--- src/rtl/ascii_line_writer.sv ---
// Packs an ASCII line stream two chars per word, NUL-terminated, and emits line pointers.
// Optional: ASCII_WRITER_CR_STRIP_EN discards 8'h0D bytes so CRLF packs like LF.
module ascii_line_writer #(
  parameter int         ADDR_W = 10,
  parameter int         LINE_W = 8,
  parameter logic [7:0] EOL    = 8'h0A
) (
  input  logic                clk,
  input  logic                rst,
  input  logic [7:0]          char_in,
  input  logic                char_valid,
  output logic                char_ready,
  output logic                mem_we,
  output logic [ADDR_W-1:0]   mem_addr,
  output logic [15:0]         mem_din,
  output logic                ptr_we,
  output logic [LINE_W-1:0]   ptr_line,
  output logic [2*ADDR_W-1:0] ptr_addr,
  output logic                overflow
);

  typedef enum logic [1:0] {HI, LO, PTR, DROP} state_t;

  state_t state, state_n;

  logic [ADDR_W-1:0] wr_addr;
  logic [ADDR_W-1:0] start_word;
  logic [LINE_W-1:0] line_idx;
  logic [7:0]        hi_byte;
  logic              full;
  logic              first;

  logic        acc, is_eol, is_cr;
  logic        wr, do_ptr, bump, ovf_set;
  logic [15:0] wr_data;

  assign char_ready = !rst && (state != PTR);
  assign is_eol     = (char_in == EOL);

`ifdef ASCII_WRITER_CR_STRIP_EN
  assign is_cr = (char_in == 8'h0D);
`else
  assign is_cr = 1'b0;
`endif

  assign acc = char_valid && char_ready && !is_cr;

  always_ff @(posedge clk) begin
    if (rst) state <= HI;
    else     state <= state_n;
  end

  always_comb begin
    state_n = state;
    unique case (state)
      HI: begin
        if (acc) begin
          if (is_eol) state_n = full ? HI : PTR;
          else        state_n = LO;
        end
      end
      LO: begin
        if (acc) begin
          if (is_eol) state_n = full ? HI : PTR;
          else        state_n = full ? DROP : HI;
        end
      end
      PTR:  state_n = HI;
      DROP: if (acc && is_eol) state_n = HI;
      default: state_n = HI;
    endcase
  end

  // A write attempted into a full store becomes an overflow instead
  always_comb begin
    wr      = 1'b0;
    wr_data = 16'h0000;
    do_ptr  = 1'b0;
    bump    = 1'b0;
    ovf_set = 1'b0;
    unique case (state)
      HI: begin
        if (acc && is_eol) begin
          wr      = !full;
          ovf_set = full;
          bump    = full;
        end
      end
      LO: begin
        if (acc) begin
          wr      = !full;
          ovf_set = full;
          bump    = full && is_eol;
          wr_data = is_eol ? {hi_byte, 8'h00} : {hi_byte, char_in};
        end
      end
      PTR: begin
        do_ptr = 1'b1;
        bump   = 1'b1;
      end
      DROP: bump = acc && is_eol;
      default: ;
    endcase
  end

  always_ff @(posedge clk) begin
    if (rst) begin
      wr_addr    <= '0;
      start_word <= '0;
      line_idx   <= '0;
      hi_byte    <= 8'h00;
      full       <= 1'b0;
      first      <= 1'b1;
      mem_we     <= 1'b0;
      mem_addr   <= '0;
      mem_din    <= 16'h0000;
      ptr_we     <= 1'b0;
      ptr_line   <= '0;
      ptr_addr   <= '0;
      overflow   <= 1'b0;
    end else begin
      mem_we <= wr;
      ptr_we <= do_ptr;
      if (state == HI && acc && !is_eol) hi_byte <= char_in;
      if (wr) begin
        mem_addr <= wr_addr;
        mem_din  <= wr_data;
        if (first) begin
          start_word <= wr_addr;
          first      <= 1'b0;
        end
        if (&wr_addr) full    <= 1'b1;
        else          wr_addr <= wr_addr + ADDR_W'(1);
      end
      // mem_addr still holds the NUL word written just before PTR
      if (do_ptr) begin
        ptr_line <= line_idx;
        ptr_addr <= {start_word, mem_addr};
      end
      if (bump) begin
        line_idx <= line_idx + LINE_W'(1);
        first    <= 1'b1;
      end
      if (ovf_set) overflow <= 1'b1;
    end
  end

endmodule

--- config.mk ---
export PLATFORM = asap7
export DESIGN_NAME = ascii_line_writer
export DESIGN_NICKNAME = d
export VERILOG_FILES = /design/src/rtl/ascii_line_writer.sv
export SDC_FILE = /design/constraint.sdc
export NUM_CORES = 1
export LEC_CHECK = 0
export BUFFER_PORTS_ARGS = -buffer_cell BUFx2_ASAP7_75t_R
export CAP_MARGIN = 30
export CORE_UTILIZATION = 55
export CORNER = TC
export CTS_CLUSTER_SIZE = 40
export DETAILED_ROUTE_END_ITERATION = 6
export PLACE_DENSITY = 0.79
export SLEW_MARGIN = 5
export SYNTH_ARGS = -nofsm -noshare
export SYNTH_HDL_FRONTEND = slang
export SYNTH_SLANG_ARGS = --single-unit
--- constraint.sdc ---
# times in ps, capacitances in fF
create_clock -name clk -period 340 [get_ports clk]
set_clock_uncertainty 20 [all_clocks]
set_input_delay 34 -clock clk [delete_from_list [all_inputs] [get_ports clk]]
set_output_delay 34 -clock clk [all_outputs]
set_load 0.5 [all_outputs]
--- asap7_excerpts/config.mk ---
# Excerpt of asap7/config.mk
# The design's config.mk overrides what is set with ?=.
export DONT_USE_CELLS          = *x1p*_ASAP7* *xp*_ASAP7*
export DONT_USE_CELLS          += SDF* ICG*
export MIN_ROUTING_LAYER       ?= M2
export MIN_CLK_ROUTING_LAYER   ?= M4
export MAX_ROUTING_LAYER       ?= M7
--- asap7_excerpts/tech.lef ---
# Excerpt of asap7/lef/asap7_tech_1x_201209.lef
LAYER M1
  TYPE ROUTING ;
  DIRECTION VERTICAL ;
  PITCH 0.036 ;
  WIDTH 0.018 ;
END M1
LAYER M2
  TYPE ROUTING ;
  DIRECTION HORIZONTAL ;
  WIDTH 0.018 ;
  PITCH 0.045 0.036 ;
END M2
LAYER M3
  TYPE ROUTING ;
  DIRECTION VERTICAL ;
  PITCH 0.036 ;
  WIDTH 0.018 ;
END M3
LAYER M4
  TYPE ROUTING ;
  DIRECTION HORIZONTAL ;
  PITCH 0.048 ;
  WIDTH 0.024 ;
END M4
LAYER M5
  TYPE ROUTING ;
  DIRECTION VERTICAL ;
  PITCH 0.048 ;
  WIDTH 0.024 ;
END M5
LAYER M6
  TYPE ROUTING ;
  DIRECTION HORIZONTAL ;
  PITCH 0.064 ;
  WIDTH 0.032 ;
END M6
LAYER M7
  TYPE ROUTING ;
  DIRECTION VERTICAL ;
  PITCH 0.064 ;
  WIDTH 0.032 ;
  TYPE ROUTING ;
  DIRECTION VERTICAL ;
END M7
# Excerpt of asap7/lef/asap7sc7p5t_28_R_1x_220121a.lef
SITE asap7sc7p5t
  CLASS CORE ;
  SIZE 0.054 BY 0.270 ;
END asap7sc7p5t
--- asap7_excerpts/setRC.tcl ---
# Excerpt of asap7/setRC.tcl
# kohm/um and fF/um, for estimates until the routed wires are extracted.
set_layer_rc -layer M2 -resistance 4.62311E-02 -capacitance 1.84542E-01
set_layer_rc -layer M3 -resistance 3.63251E-02 -capacitance 1.53955E-01
set_layer_rc -layer M4 -resistance 2.03083E-02 -capacitance 1.89434E-01
set_layer_rc -layer M5 -resistance 1.93005E-02 -capacitance 1.71593E-01
set_layer_rc -layer M6 -resistance 1.18619E-02 -capacitance 1.76146E-01
set_layer_rc -layer M7 -resistance 1.25311E-02 -capacitance 1.47030E-01
set_wire_rc -signal -resistance 3.23151E-02 -capacitance 1.73323E-01
set_wire_rc -clock -resistance 5.13971E-02 -capacitance 1.44549E-01
--- asap7_excerpts/cells.lib ---
/* An excerpt, not the whole library; the values are those that the flow read. Cells: for some kinds
   of gate, the type with the most instances after synthesis of run 1. It also covers part of the
   worst setup path after synthesis of run 1. Delay tables are given for some arcs of that path, cut
   to the rows and columns near its slews and loads. The other tables are samples, cut to their
   first index points. All files have the units and conditions of the first. Other cells, attributes
   and tables are omitted. */
/* asap7/lib/NLDM/asap7sc7p5t_INVBUF_RVT_TT_nldm_220122.lib.gz */
library (asap7sc7p5t_INVBUF_RVT_TT_nldm_211120) {
  delay_model : table_lookup;
  capacitive_load_unit (1,ff);
  leakage_power_unit : "1pW";
  time_unit : "1ps";
  voltage_unit : "1V";
  input_threshold_pct_fall : 50;
  input_threshold_pct_rise : 50;
  nom_temperature : 25;
  nom_voltage : 0.7;
  output_threshold_pct_fall : 50;
  output_threshold_pct_rise : 50;
  slew_lower_threshold_pct_fall : 10;
  slew_lower_threshold_pct_rise : 10;
  slew_upper_threshold_pct_fall : 90;
  slew_upper_threshold_pct_rise : 90;
  operating_conditions (PVT_0P7V_25C) {
    process : 1;
    temperature : 25;
    voltage : 0.7;
  }
  cell (INVx1_ASAP7_75t_R) {
    area : 0.04374;
    leakage_power () {
      value : 51.1588;
    }
    pin (Y) {
      direction : output;
      function : "!A";
    }
    pin (A) {
      direction : input;
      capacitance : 0.619928;
      rise_capacitance : 0.619928;
      fall_capacitance : 0.619647;
    }
  }
}
/* asap7/lib/NLDM/asap7sc7p5t_OA_RVT_TT_nldm_211120.lib.gz */
library (asap7sc7p5t_OA_RVT_TT_nldm_211120) {
  lu_table_template (delay_template_7x7_x1) {
    variable_1 : input_net_transition;
    variable_2 : total_output_net_capacitance;
  }
  power_lut_template (power_template_7x7_x1) {
    variable_1 : input_transition_time;
    variable_2 : total_output_net_capacitance;
  }
  cell (OA211x2_ASAP7_75t_R) {
    area : 0.11664;
    leakage_power () {
      value : 158.446;
    }
    pin (Y) {
      direction : output;
      function : "(A1 * B * C) + (A2 * B * C)";
      internal_power () {
        related_pin : "C";
        when : "(!A1 * A2 * B)";
        rise_power (power_template_7x7_x1) {
          index_1 ("5, 10");
          index_2 ("1.44, 2.88");
          values ( \
            "0.182451, 0.188444", \
            "0.18054, 0.186668" \
          );
        }
      }
    }
    pin (A1) {
      direction : input;
      capacitance : 0.488092;
      rise_capacitance : 0.483123;
      fall_capacitance : 0.488092;
    }
    pin (A2) {
      direction : input;
      capacitance : 0.516908;
      rise_capacitance : 0.516651;
      fall_capacitance : 0.516908;
    }
    pin (B) {
      direction : input;
      capacitance : 0.393812;
      rise_capacitance : 0.393812;
      fall_capacitance : 0.387549;
    }
    pin (C) {
      direction : input;
      capacitance : 0.404454;
      rise_capacitance : 0.404454;
      fall_capacitance : 0.395856;
    }
  }
  cell (OAI21x1_ASAP7_75t_R) {
    area : 0.11664;
    pin (Y) {
      direction : output;
      function : "(!A1 * !A2) + (!B)";
      timing () {
        related_pin : "A2";
        timing_sense : negative_unate;
        timing_type : combinational;
        cell_rise (delay_template_7x7_x1) {
          index_1 ("10, 20, 40, 80");
          index_2 ("0.72, 1.44, 2.88");
          values ( \
            "11.6909, 14.5349, 20.1832", \
            "14.1583, 17.2087, 22.8561", \
            "17.7709, 21.4119, 27.9083", \
            "22.9054, 27.3503, 35.5232" \
          );
        }
      }
    }
    pin (A1) {
      direction : input;
      capacitance : 1.1124;
      rise_capacitance : 1.1124;
      fall_capacitance : 1.09705;
    }
    pin (A2) {
      direction : input;
      capacitance : 0.952497;
      rise_capacitance : 0.952497;
      fall_capacitance : 0.952422;
    }
    pin (B) {
      direction : input;
      capacitance : 1.25069;
      rise_capacitance : 1.24855;
      fall_capacitance : 1.25069;
    }
  }
}
/* asap7/lib/NLDM/asap7sc7p5t_SEQ_RVT_TT_nldm_220123.lib */
library (asap7sc7p5t_SEQ_RVT_TT_nldm_220123) {
  lu_table_template (delay_template_7x7) {
    variable_1 : input_net_transition;
    variable_2 : total_output_net_capacitance;
  }
  power_lut_template (passive_power_template_7x1) {
    variable_1 : input_transition_time;
  }
  cell (DFFHQNx1_ASAP7_75t_R) {
    area : 0.2916;
    leakage_power () {
      value : 229.737;
    }
    pin (QN) {
      direction : output;
      function : "IQN";
      timing () {
        related_pin : "CLK";
        timing_sense : non_unate;
        timing_type : rising_edge;
        cell_fall (delay_template_7x7) {
          index_1 ("5, 10, 20");
          index_2 ("2.88, 5.76");
          values ( \
            "58.9449, 71.3712", \
            "60.6831, 73.1098", \
            "63.9543, 76.3841" \
          );
        }
      }
    }
    pin (CLK) {
      direction : input;
      capacitance : 0.474736;
      rise_capacitance : 0.474467;
      fall_capacitance : 0.474736;
      internal_power () {
        when : "(!D * !QN)";
        fall_power (passive_power_template_7x1) {
          index_1 ("5, 10, 20");
          values ( \
            "0.573837, 0.570405, 0.564506" \
          );
        }
      }
    }
    pin (D) {
      direction : input;
      capacitance : 0.558822;
      rise_capacitance : 0.558822;
      fall_capacitance : 0.555706;
    }
    ff (IQN,IQNN) {
      clocked_on : "CLK";
      next_state : "!D";
    }
  }
}
/* asap7/lib/NLDM/asap7sc7p5t_SIMPLE_RVT_TT_nldm_211120.lib.gz */
library (asap7sc7p5t_SIMPLE_RVT_TT_nldm_211120) {
  lu_table_template (delay_template_7x7_x1) {
    variable_1 : input_net_transition;
    variable_2 : total_output_net_capacitance;
  }
  cell (AND3x2_ASAP7_75t_R) {
    area : 0.10206;
    pin (Y) {
      direction : output;
      function : "(A * B * C)";
      timing () {
        related_pin : "B";
        timing_sense : positive_unate;
        timing_type : combinational;
        cell_rise (delay_template_7x7_x1) {
          index_1 ("10, 20, 40");
          index_2 ("1.44, 2.88, 5.76");
          values ( \
            "29.0595, 33.2905, 40.3121", \
            "31.3807, 35.5937, 42.6091", \
            "35.785, 40.0174, 47.0362" \
          );
        }
      }
    }
    pin (A) {
      direction : input;
      capacitance : 0.590458;
      rise_capacitance : 0.589166;
      fall_capacitance : 0.590458;
    }
    pin (B) {
      direction : input;
      capacitance : 0.550805;
      rise_capacitance : 0.550805;
      fall_capacitance : 0.539369;
    }
    pin (C) {
      direction : input;
      capacitance : 0.584114;
      rise_capacitance : 0.584114;
      fall_capacitance : 0.571866;
    }
  }
  cell (NAND2x1_ASAP7_75t_R) {
    area : 0.08748;
    leakage_power () {
      value : 91.2355;
    }
    pin (Y) {
      direction : output;
      function : "(!A) + (!B)";
    }
    pin (A) {
      direction : input;
      capacitance : 0.990183;
      rise_capacitance : 0.990183;
      fall_capacitance : 0.953971;
    }
    pin (B) {
      direction : input;
      capacitance : 0.990331;
      rise_capacitance : 0.988843;
      fall_capacitance : 0.990331;
    }
  }
  cell (OR3x1_ASAP7_75t_R) {
    area : 0.08748;
    pin (Y) {
      direction : output;
      function : "(A) + (B) + (C)";
      timing () {
        related_pin : "B";
        timing_sense : positive_unate;
        timing_type : combinational;
        cell_fall (delay_template_7x7_x1) {
          index_1 ("5, 10, 20, 40");
          index_2 ("0.72, 1.44, 2.88");
          values ( \
            "27.4302, 31.0292, 36.947", \
            "28.5706, 32.1562, 38.094", \
            "30.9661, 34.5532, 40.4876", \
            "35.4464, 39.0772, 45.0603" \
          );
        }
      }
      timing () {
        related_pin : "C";
        timing_sense : positive_unate;
        timing_type : combinational;
        cell_fall (delay_template_7x7_x1) {
          index_1 ("10, 20");
          index_2 ("1.44, 2.88, 5.76, 11.52");
          values ( \
            "32.6708, 38.621, 48.8835, 68.0187", \
            "34.7543, 40.6799, 50.9759, 70.111" \
          );
        }
      }
    }
    pin (A) {
      direction : input;
      capacitance : 0.591509;
      rise_capacitance : 0.591509;
      fall_capacitance : 0.589412;
    }
    pin (B) {
      direction : input;
      capacitance : 0.553062;
      rise_capacitance : 0.541743;
      fall_capacitance : 0.553062;
    }
    pin (C) {
      direction : input;
      capacitance : 0.553348;
      rise_capacitance : 0.540973;
      fall_capacitance : 0.553348;
    }
  }
}
Use of the excerpt's cells after synthesis of run 1
{"cell": "DFFHQNx1", "n": 97, "area_um2": 28.285}
{"cell": "INVx1", "n": 68, "area_um2": 2.974}
{"cell": "OA211x2", "n": 55, "area_um2": 6.415}
{"cell": "NAND2x1", "n": 45, "area_um2": 3.937}
{"cell": "OR3x1", "n": 17, "area_um2": 1.487}
{"cell": "OAI21x1", "n": 8, "area_um2": 0.933}
{"cell": "AND3x2", "n": 1, "area_um2": 0.102}
{"cell": "types not in the excerpt (27)", "n": 139, "area_um2": 14.186}
{"cell": "all cells", "n": 430, "area_um2": 58.320}

Cell delays on the worst setup path before layout of run 1
Ideal clock, no wire load.
{"block": "synth_path_start", "path_kind": "register to register", "launch_clock_arrival_ps": 0.0}
{"cell": "DFFHQNx1", "pins": "CLK to QN", "edges": "rise to fall", "in_slew_ps": 0.0, "fanout": 5, "output_load_fF": 4.07, "cell_delay_ps": 62.3, "t_out_ps": 62.3}
{"cell": "OR4x2", "pins": "C to Y", "edges": "fall to fall", "in_slew_ps": 42.5, "fanout": 5, "output_load_fF": 4.45, "cell_delay_ps": 60.9, "t_out_ps": 123.2}
{"cell": "OR2x6", "pins": "B to Y", "edges": "fall to fall", "in_slew_ps": 28.1, "fanout": 4, "output_load_fF": 2.69, "cell_delay_ps": 31.6, "t_out_ps": 154.8}
{"cell": "OR3x1", "pins": "B to Y", "edges": "fall to fall", "in_slew_ps": 11.8, "fanout": 1, "output_load_fF": 0.55, "cell_delay_ps": 28.2, "t_out_ps": 182.9}
{"cell": "OR3x1", "pins": "C to Y", "edges": "fall to fall", "in_slew_ps": 11.6, "fanout": 4, "output_load_fF": 3.04, "cell_delay_ps": 39.5, "t_out_ps": 222.4}
{"cell": "OAI21x1", "pins": "A2 to Y", "edges": "fall to rise", "in_slew_ps": 27.3, "fanout": 1, "output_load_fF": 0.55, "cell_delay_ps": 14.7, "t_out_ps": 237.2}
{"cell": "AND3x2", "pins": "B to Y", "edges": "rise to rise", "in_slew_ps": 16.4, "fanout": 1, "output_load_fF": 0.56, "cell_delay_ps": 28.0, "t_out_ps": 265.1}
{"block": "synth_capture", "arrival_time_ps": 265.1, "required_time_ps": 299.8, "path_slack_ps": 34.7}

==> results of run 1 <==
-- power breakdown --
group,switching [mW],internal (mW),total (mW)
Clock,0.121,0.0663,0.188
Sequential,0.00846,0.363,0.371
Combinational,0.0527,0.0516,0.104
Total,0.182,0.480,0.663
-- flip-flops by register name, indices dropped and copies added (netlist names), 2 cells and up --
name / flops
hi_byte: 8
line_idx: 8
mem_addr: 10
mem_din: 16
ptr_addr: 20
ptr_line: 8
start_word: 10
state: 2
wr_addr: 10
-- worst max-delay path by stage --
stage                            startpoint                  endpoint  slack, ps  cells after the start
detailed placement               char_in[1]   wr_addr[2]$_SDFFE_PP0P_         27                      7
global route          state[1]$_SDFFE_PP0P_                char_ready          6                      5
floorplan           wr_addr[2]$_SDFFE_PP0P_   wr_addr[7]$_SDFFE_PP0P_         35                      6
global placement                 char_in[1]   wr_addr[2]$_SDFFE_PP0P_         29                      7
finish                state[1]$_SDFFE_PP0P_  mem_addr[4]$_SDFFE_PP0P_         16                      7
CTS                   state[1]$_SDFFE_PP0P_                char_ready          9                      5
-- per-layer routing --
metal,up-vias,part of all wire [%],wire (um)
M1,1661,-,-
M2,2247,39,431
M3,242,48,524
M4,56,8.8,96
M5,0,3.9,43
M6,0,0,0
M7,-,0,0
-- layout make-up --
| cell class | count | area (sq um) | share of cell area, % |
|---|---|---|---|
| Timing Repair Buffer | 113 | 8.54 | 12.4 |
| Clock inverter | 6 | 0.962 | 1.39 |
| Tap cell | 74 | 2.16 | 3.12 |
| Inverter | 71 | 3.19 | 4.62 |
| Sequential cell | 97 | 28.3 | 40.9 |
| Multi-Input combinational cell | 238 | 24.8 | 36.0 |
| Clock buffer | 10 | 1.09 | 1.58 |
-- kinds of logic after synthesis --
family                    count (synthesis)  share of synthesized area (%)
DFF                                      97                           48.5
buffers and inverters                    95                           9.00
and+or+nand+nor                         114                           18.0
AOI/OAI and AO/OA                       122                           24.0
xor gates and xnor gates                  2                          0.550
-- critical path, cell delays in order (launching register included) --
cell and delay [ps]:
DFFHQNx1 67, BUFx3 27, OA211x2 40, AND2x4 32, NAND2x2 29, INVx4 40, NAND2x1 19, OA211x2 28
-- cells in the mapped netlist (2+ instances only) --
master / count / area (sq um)
DFFHQNx1: 97 / 28.3
INVx1: 68 / 2.97
OA211x2: 55 / 6.42
NAND2x1: 45 / 3.94
AO21x1: 25 / 2.19
AND2x2: 20 / 1.75
BUFx2: 18 / 1.31
OR3x1: 17 / 1.49
AND3x1: 12 / 1.05
AOI21x1: 10 / 1.17
OAI22x1: 9 / 1.31
OAI21x1: 8 / 0.933
AO32x1: 7 / 0.816
OR4x1: 6 / 0.612
OR2x2: 4 / 0.350
BUFx6f: 3 / 0.437
OA21x2: 3 / 0.306
AO33x2: 2 / 0.292
BUFx4f: 2 / 0.233
INVx2: 2 / 0.117
OR4x2: 2 / 0.233
OR5x1: 2 / 0.233
XOR2x2: 2 / 0.321
-- timing repair --
action | CTS | global route
endpoints found under the hold margin | 30 | 6
hold buffers | 22 | 6
pin swaps | 0 | 0
gates resized for setup | 0 | 1
setup buffers | 1 | 0
setup endpoints to repair | 1 | 1
==> flow_summary.json, run 1 <==
{
  "outcome": "completed",
  "yosys_register_bits": 97,
  "antenna_left": 0,
  "syn2layout_area_growth_pct": 18.4,
  "dpl_cell_area_sq_um": 64.8,
  "rows": 37,
  "diodes": 0,
  "synth-async-reset-ratio_pct": 0,
  "grt_pass1_wl_um": 1760,
  "setup_tns_ps": 0,
  "r2r-end": "mem_addr[4]$_SDFFE_PP0P_",
  "final-hold-violation-count": 0,
  "crit_path_end_kind": "flop",
  "holdPathStages": 4,
  "m4_usage_pct": 2.23,
  "htreeDepth": 3,
  "final_cell_mix": "BUFx2, DFFHQNx1, INVx1",
  "fp.dieArea_sq_um": 151,
  "clock.fmax_ghz": 3.09,
  "dp_hpwl_um": 762,
  "worst-r2r-setup-slack_ps": 16,
  "yosysWarnings": 1,
  "worstRegToRegCells": 7,
  "die_h_um": 12.3,
  "io_buffers": 68,
  "die_w_um": 12.3,
  "syn_inst": 430,
  "grtUsageTotal_pct": 8.93,
  "cts_root_buf": "BUFx2",
  "crit_path_start_kind": "flop",
  "grt_pass1_vias": 3839,
  "critPathArrivalTime_ps": 361,
  "worstSetupPathType": "reg -> reg",
  "finalCriticalPeriod_ps": 324,
  "grt_use_m3_pct": 17.5,
  "totalWireLength_um": 1100,
  "relSlewSlack_pct": 42.9,
  "grt_overflow": 0,
  "total_power_mw": 0.663,
  "use_m2_pct": 20.3,
  "ys_seq_area_share_pct": 48.5,
  "setup_viol": 0,
  "p_leak_nw": 64.8,
  "fin_crit_sh_pct": 95.2,
  "wl_per_cell_um": 1.80,
  "min_path_type": "in -> reg",
  "drv_cap": 0,
  "grt_max_degree": 85,
  "ys_types": 34,
  "gp_congestion": 0.521,
  "drt-initial-drc-count": 172,
  "pre_cts_ws_ps": 26.9,
  "fill_cells": 511,
  "holdWs_ps": 9.05,
  "cts_tree": "done",
  "worstHoldEndpoint": "hi_byte[3]$_SDFFE_PP0P_",
  "final_layout_size_suffix_gt1_share_pct": 42.4,
  "utilization_pct": 67.4,
  "clock_latency_ps": 71,
  "path_clk_slew_ps": 50,
  "post_drt_via_cell_ratio": 6.91,
  "final_cell_count_no_fill": 609,
  "placedCellCount": 564,
  "power.density_mw_per_mm2": 9600,
  "syn-num-nets": 441,
  "core_area_sq_um": 102,
  "required_ps": 377,
  "ios": 69,
  "grt_setup_unrepaired": "false",
  "start_util_pct": 56.9,
  "syn_area_per_cell_sq_um": 0.136,
  "nNetsFinal": 541,
  "crit_fanout": 28,
  "cts_made_buffers": 9,
  "fin_ws_ps": 16.4,
  "worst_pin_slew_ps": 183,
  "syn_area_sq_um": 58.3,
  "min-delay-start": "char_in[3]",
  "drc": 0,
  "final_area_sq_um": 69.1,
  "drt_first_pass_iters": 4,
  "ys.flop_type": "DFFHQNx1",
  "timing.rr.start": "state[1]$_SDFFE_PP0P_",
  "slew_violations": 0,
  "clkSinkCount": 97,
  "layout_commonest_cell": "BUFx2",
  "busiest_layer": "M2",
  "clockBufferDepth": 2,
  "vias": 4206,
  "ir_worst_vdd_v": 0.00506
}
(Power assumes the default switching activity.)
==> run 2: changes to the inputs <==
==> constraint.sdc (replaced) <==
# times in ps, capacitances in fF
create_clock -name clk -period 340 [get_ports clk]
set_clock_uncertainty 20 [all_clocks]
set_input_delay 17 -clock clk [delete_from_list [all_inputs] [get_ports clk]]
set_output_delay 17 -clock clk [all_outputs]
set_load 0.5 [all_outputs]
==> flow_summary.json, run 2 (synthesis gave the netlist of run 1 again) <==
{
  "vias": 4168,
  "cts_made_buffers": 9,
  "crit_path_end_kind": "flop",
  "clkSinkCount": 97,
  "post_cts_resized": 0,
  "crit_end": "mem_addr[8]$_SDFFE_PP0P_",
  "slew_violations": 0,
  "critPathArrivalTime_ps": 364,
  "layout_commonest_cell": "BUFx2",
  "regMostFlops": "ptr_addr",
  "totalWireLength_um": 1110,
  "htreeDepth": 3,
  "required_ps": 377,
  "ir_worst_vdd_v": 0.00440,
  "critPathTopFamily": "flip-flops",
  "seqCellArea_sq_um": 28.3,
  "largest_register_ffs": 20,
  "largest_registers": "ptr_addr x20, mem_din x16",
  "grt_pass1_wl_um": 1830,
  "final-hold-violation-count": 0,
  "drt_first_pass_iters": 3,
  "critPathMaxStageDelay_ps": 85,
  "pwr-share-seq_pct": 54.6,
  "clockBufferDepth": 2,
  "wl_per_cell_um": 1.79,
  "relSlewSlack_pct": 49.1,
  "cts_root_buf": "BUFx2",
  "ios": 69,
  "power.density_mw_per_mm2": 9790,
  "utilization_pct": 67.8,
  "rows": 37,
  "dp_hpwl_um": 762,
  "drc": 0,
  "worst-r2r-setup-slack_ps": 13,
  "die_w_um": 12.3,
  "total_power_mw": 0.681,
  "p_sw_share_pct": 26.2,
  "worstRegToRegCells": 7,
  "comb_power_share_pct": 15.4,
  "critPathBufInv": 2,
  "fp.dieArea_sq_um": 151,
  "fin_crit_sh_pct": 96.2,
  "multiInputGateArea_sq_um": 24.8,
  "timing.rr.start": "state[0]$_SDFFE_PP0P_",
  "crit_chain": "INVx2, OA211x2, AND2x4, NAND2x2, INVx4, NAND2x1, OA211x2",
  "grt_overflow": 0,
  "fill_cells": 527,
  "grt_max_degree": 85,
  "clock.fmax_ghz": 3.06,
  "die_h_um": 12.3,
  "cp_num_cells": 7,
  "outcome": "completed",
  "pwr-share-clk_pct": 30.0,
  "start_util_pct": 56.9,
  "cts_tree": "done",
  "syn2layout_area_growth_pct": 19.2,
  "clock_latency_ps": 70,
  "final_cell_count_no_fill": 619,
  "final_cell_mix": "BUFx2, DFFHQNx1, INVx1",
  "post_drt_via_cell_ratio": 6.73,
  "placedCellCount": 563,
  "core_area_sq_um": 102,
  "grtUsageTotal_pct": 9.24,
  "worst_pin_slew_ps": 163,
  "r2r-end": "mem_addr[8]$_SDFFE_PP0P_",
  "crit_fanout": 28,
  "path_clk_slew_ps": 49,
  "setup_viol": 0,
  "p_leak_nw": 66.0,
  "grt_setup_unrepaired": "false",
  "final_layout_size_suffix_gt1_share_pct": 43.3,
  "setup.worst_path.start": "state[0]$_SDFFE_PP0P_",
  "drt-initial-drc-count": 115,
  "antenna_left": 0,
  "crit_slowest_cell": "DFFHQNx1",
  "gp_congestion": 0.519,
  "cp_common_cell": "OA211x2",
  "diodes": 0,
  "min_path_type": "in -> reg",
  "p_sw_mw": 0.178,
  "grt_pass1_vias": 4040,
  "setup_tns_ps": 0,
  "io_buffers": 68,
  "drv_cap": 0,
  "p_int_mw": 0.502,
  "worstSetupPathType": "reg -> reg",
  "nNetsFinal": 551,
  "finalCriticalPeriod_ps": 327,
  "crit_path_start_kind": "flop"
}
run 2: cell types whose count changed in the layout (fill, tap and decap cells not counted), sizes merged:
cell | before | now
CKINVDC | 2 | 0
BUF | 123 | 135
run 2: final cells by class:
cell class	instances	share of cell area (%)
Sequential cell	97	40.7
Multi-Input combinational cell	238	35.7
Timing Repair Buffer	123	13.3
Inverter	71	4.59
Tap cell	74	3.10
Clock buffer	12	2.16
Clock inverter	4	0.503
run 2: how the worst min path moves through the flow:
stage / startpoint / endpoint / slack (ps) / cells after the start
6_report: char_in[1] / hi_byte[1]$_SDFFE_PP0P_ / 8 / 5
5_1_grt: char_in[1] / hi_byte[1]$_SDFFE_PP0P_ / 0.7 / 5
4_1_cts: char_in[3] / hi_byte[3]$_SDFFE_PP0P_ / 4 / 5
3_5_place_dp: char_in[3] / mem_din[3]$_SDFFE_PP0P_ / 33 / 2
3_3_place_gp: char_in[3] / mem_din[3]$_SDFFE_PP0P_ / 33 / 2
2_1_floorplan: rst / start_word[4]$_SDFFE_PP0P_ / 6 / 2
run 2: power groups by stage:
stage / Combinational (mW) / Sequential [mW] / Clock, mW
final: 0.105 / 0.372 / 0.204
after global placement: 0.0954 / 0.387 / 0
after CTS: 0.105 / 0.372 / 0.205
after global routing: 0.111 / 0.373 / 0.216
after floorplan: 0.0749 / 0.386 / 0
after detailed placement: 0.0965 / 0.388 / 0
run 2: routing by layer:
layer	wire, um	up-vias	global-route usage, %
M1	-	1681	-
M2	416	2164	20.4
M3	532	274	18.4
M4	115	49	3.19
M5	42	0	3.19
M6	0	0	0
M7	0	-	0
run 2: timing repair:
item                                   in CTS  in global routing
hold buffers                               40                  0
setup buffers                               0                  0
endpoints found under the hold margin      31                  0
run 2: through the flow:
step	instance area, sq um	hold WS, ps	worst slack, ps
floorplan	58.3	6.23	34.7
global placement	64.7	32.6	32.6
detailed placement	64.7	32.8	24.0
CTS	69.5	4.36	17.2
global route	69.5	0.656	3.64
finish	69.5	8.23	12.8
run 2: worst min-delay path, cell delays in order:
cell and delay [ps]:
BUFx2 15, BUFx2 17, BUFx2 19, BUFx2 20, OA211x2 30
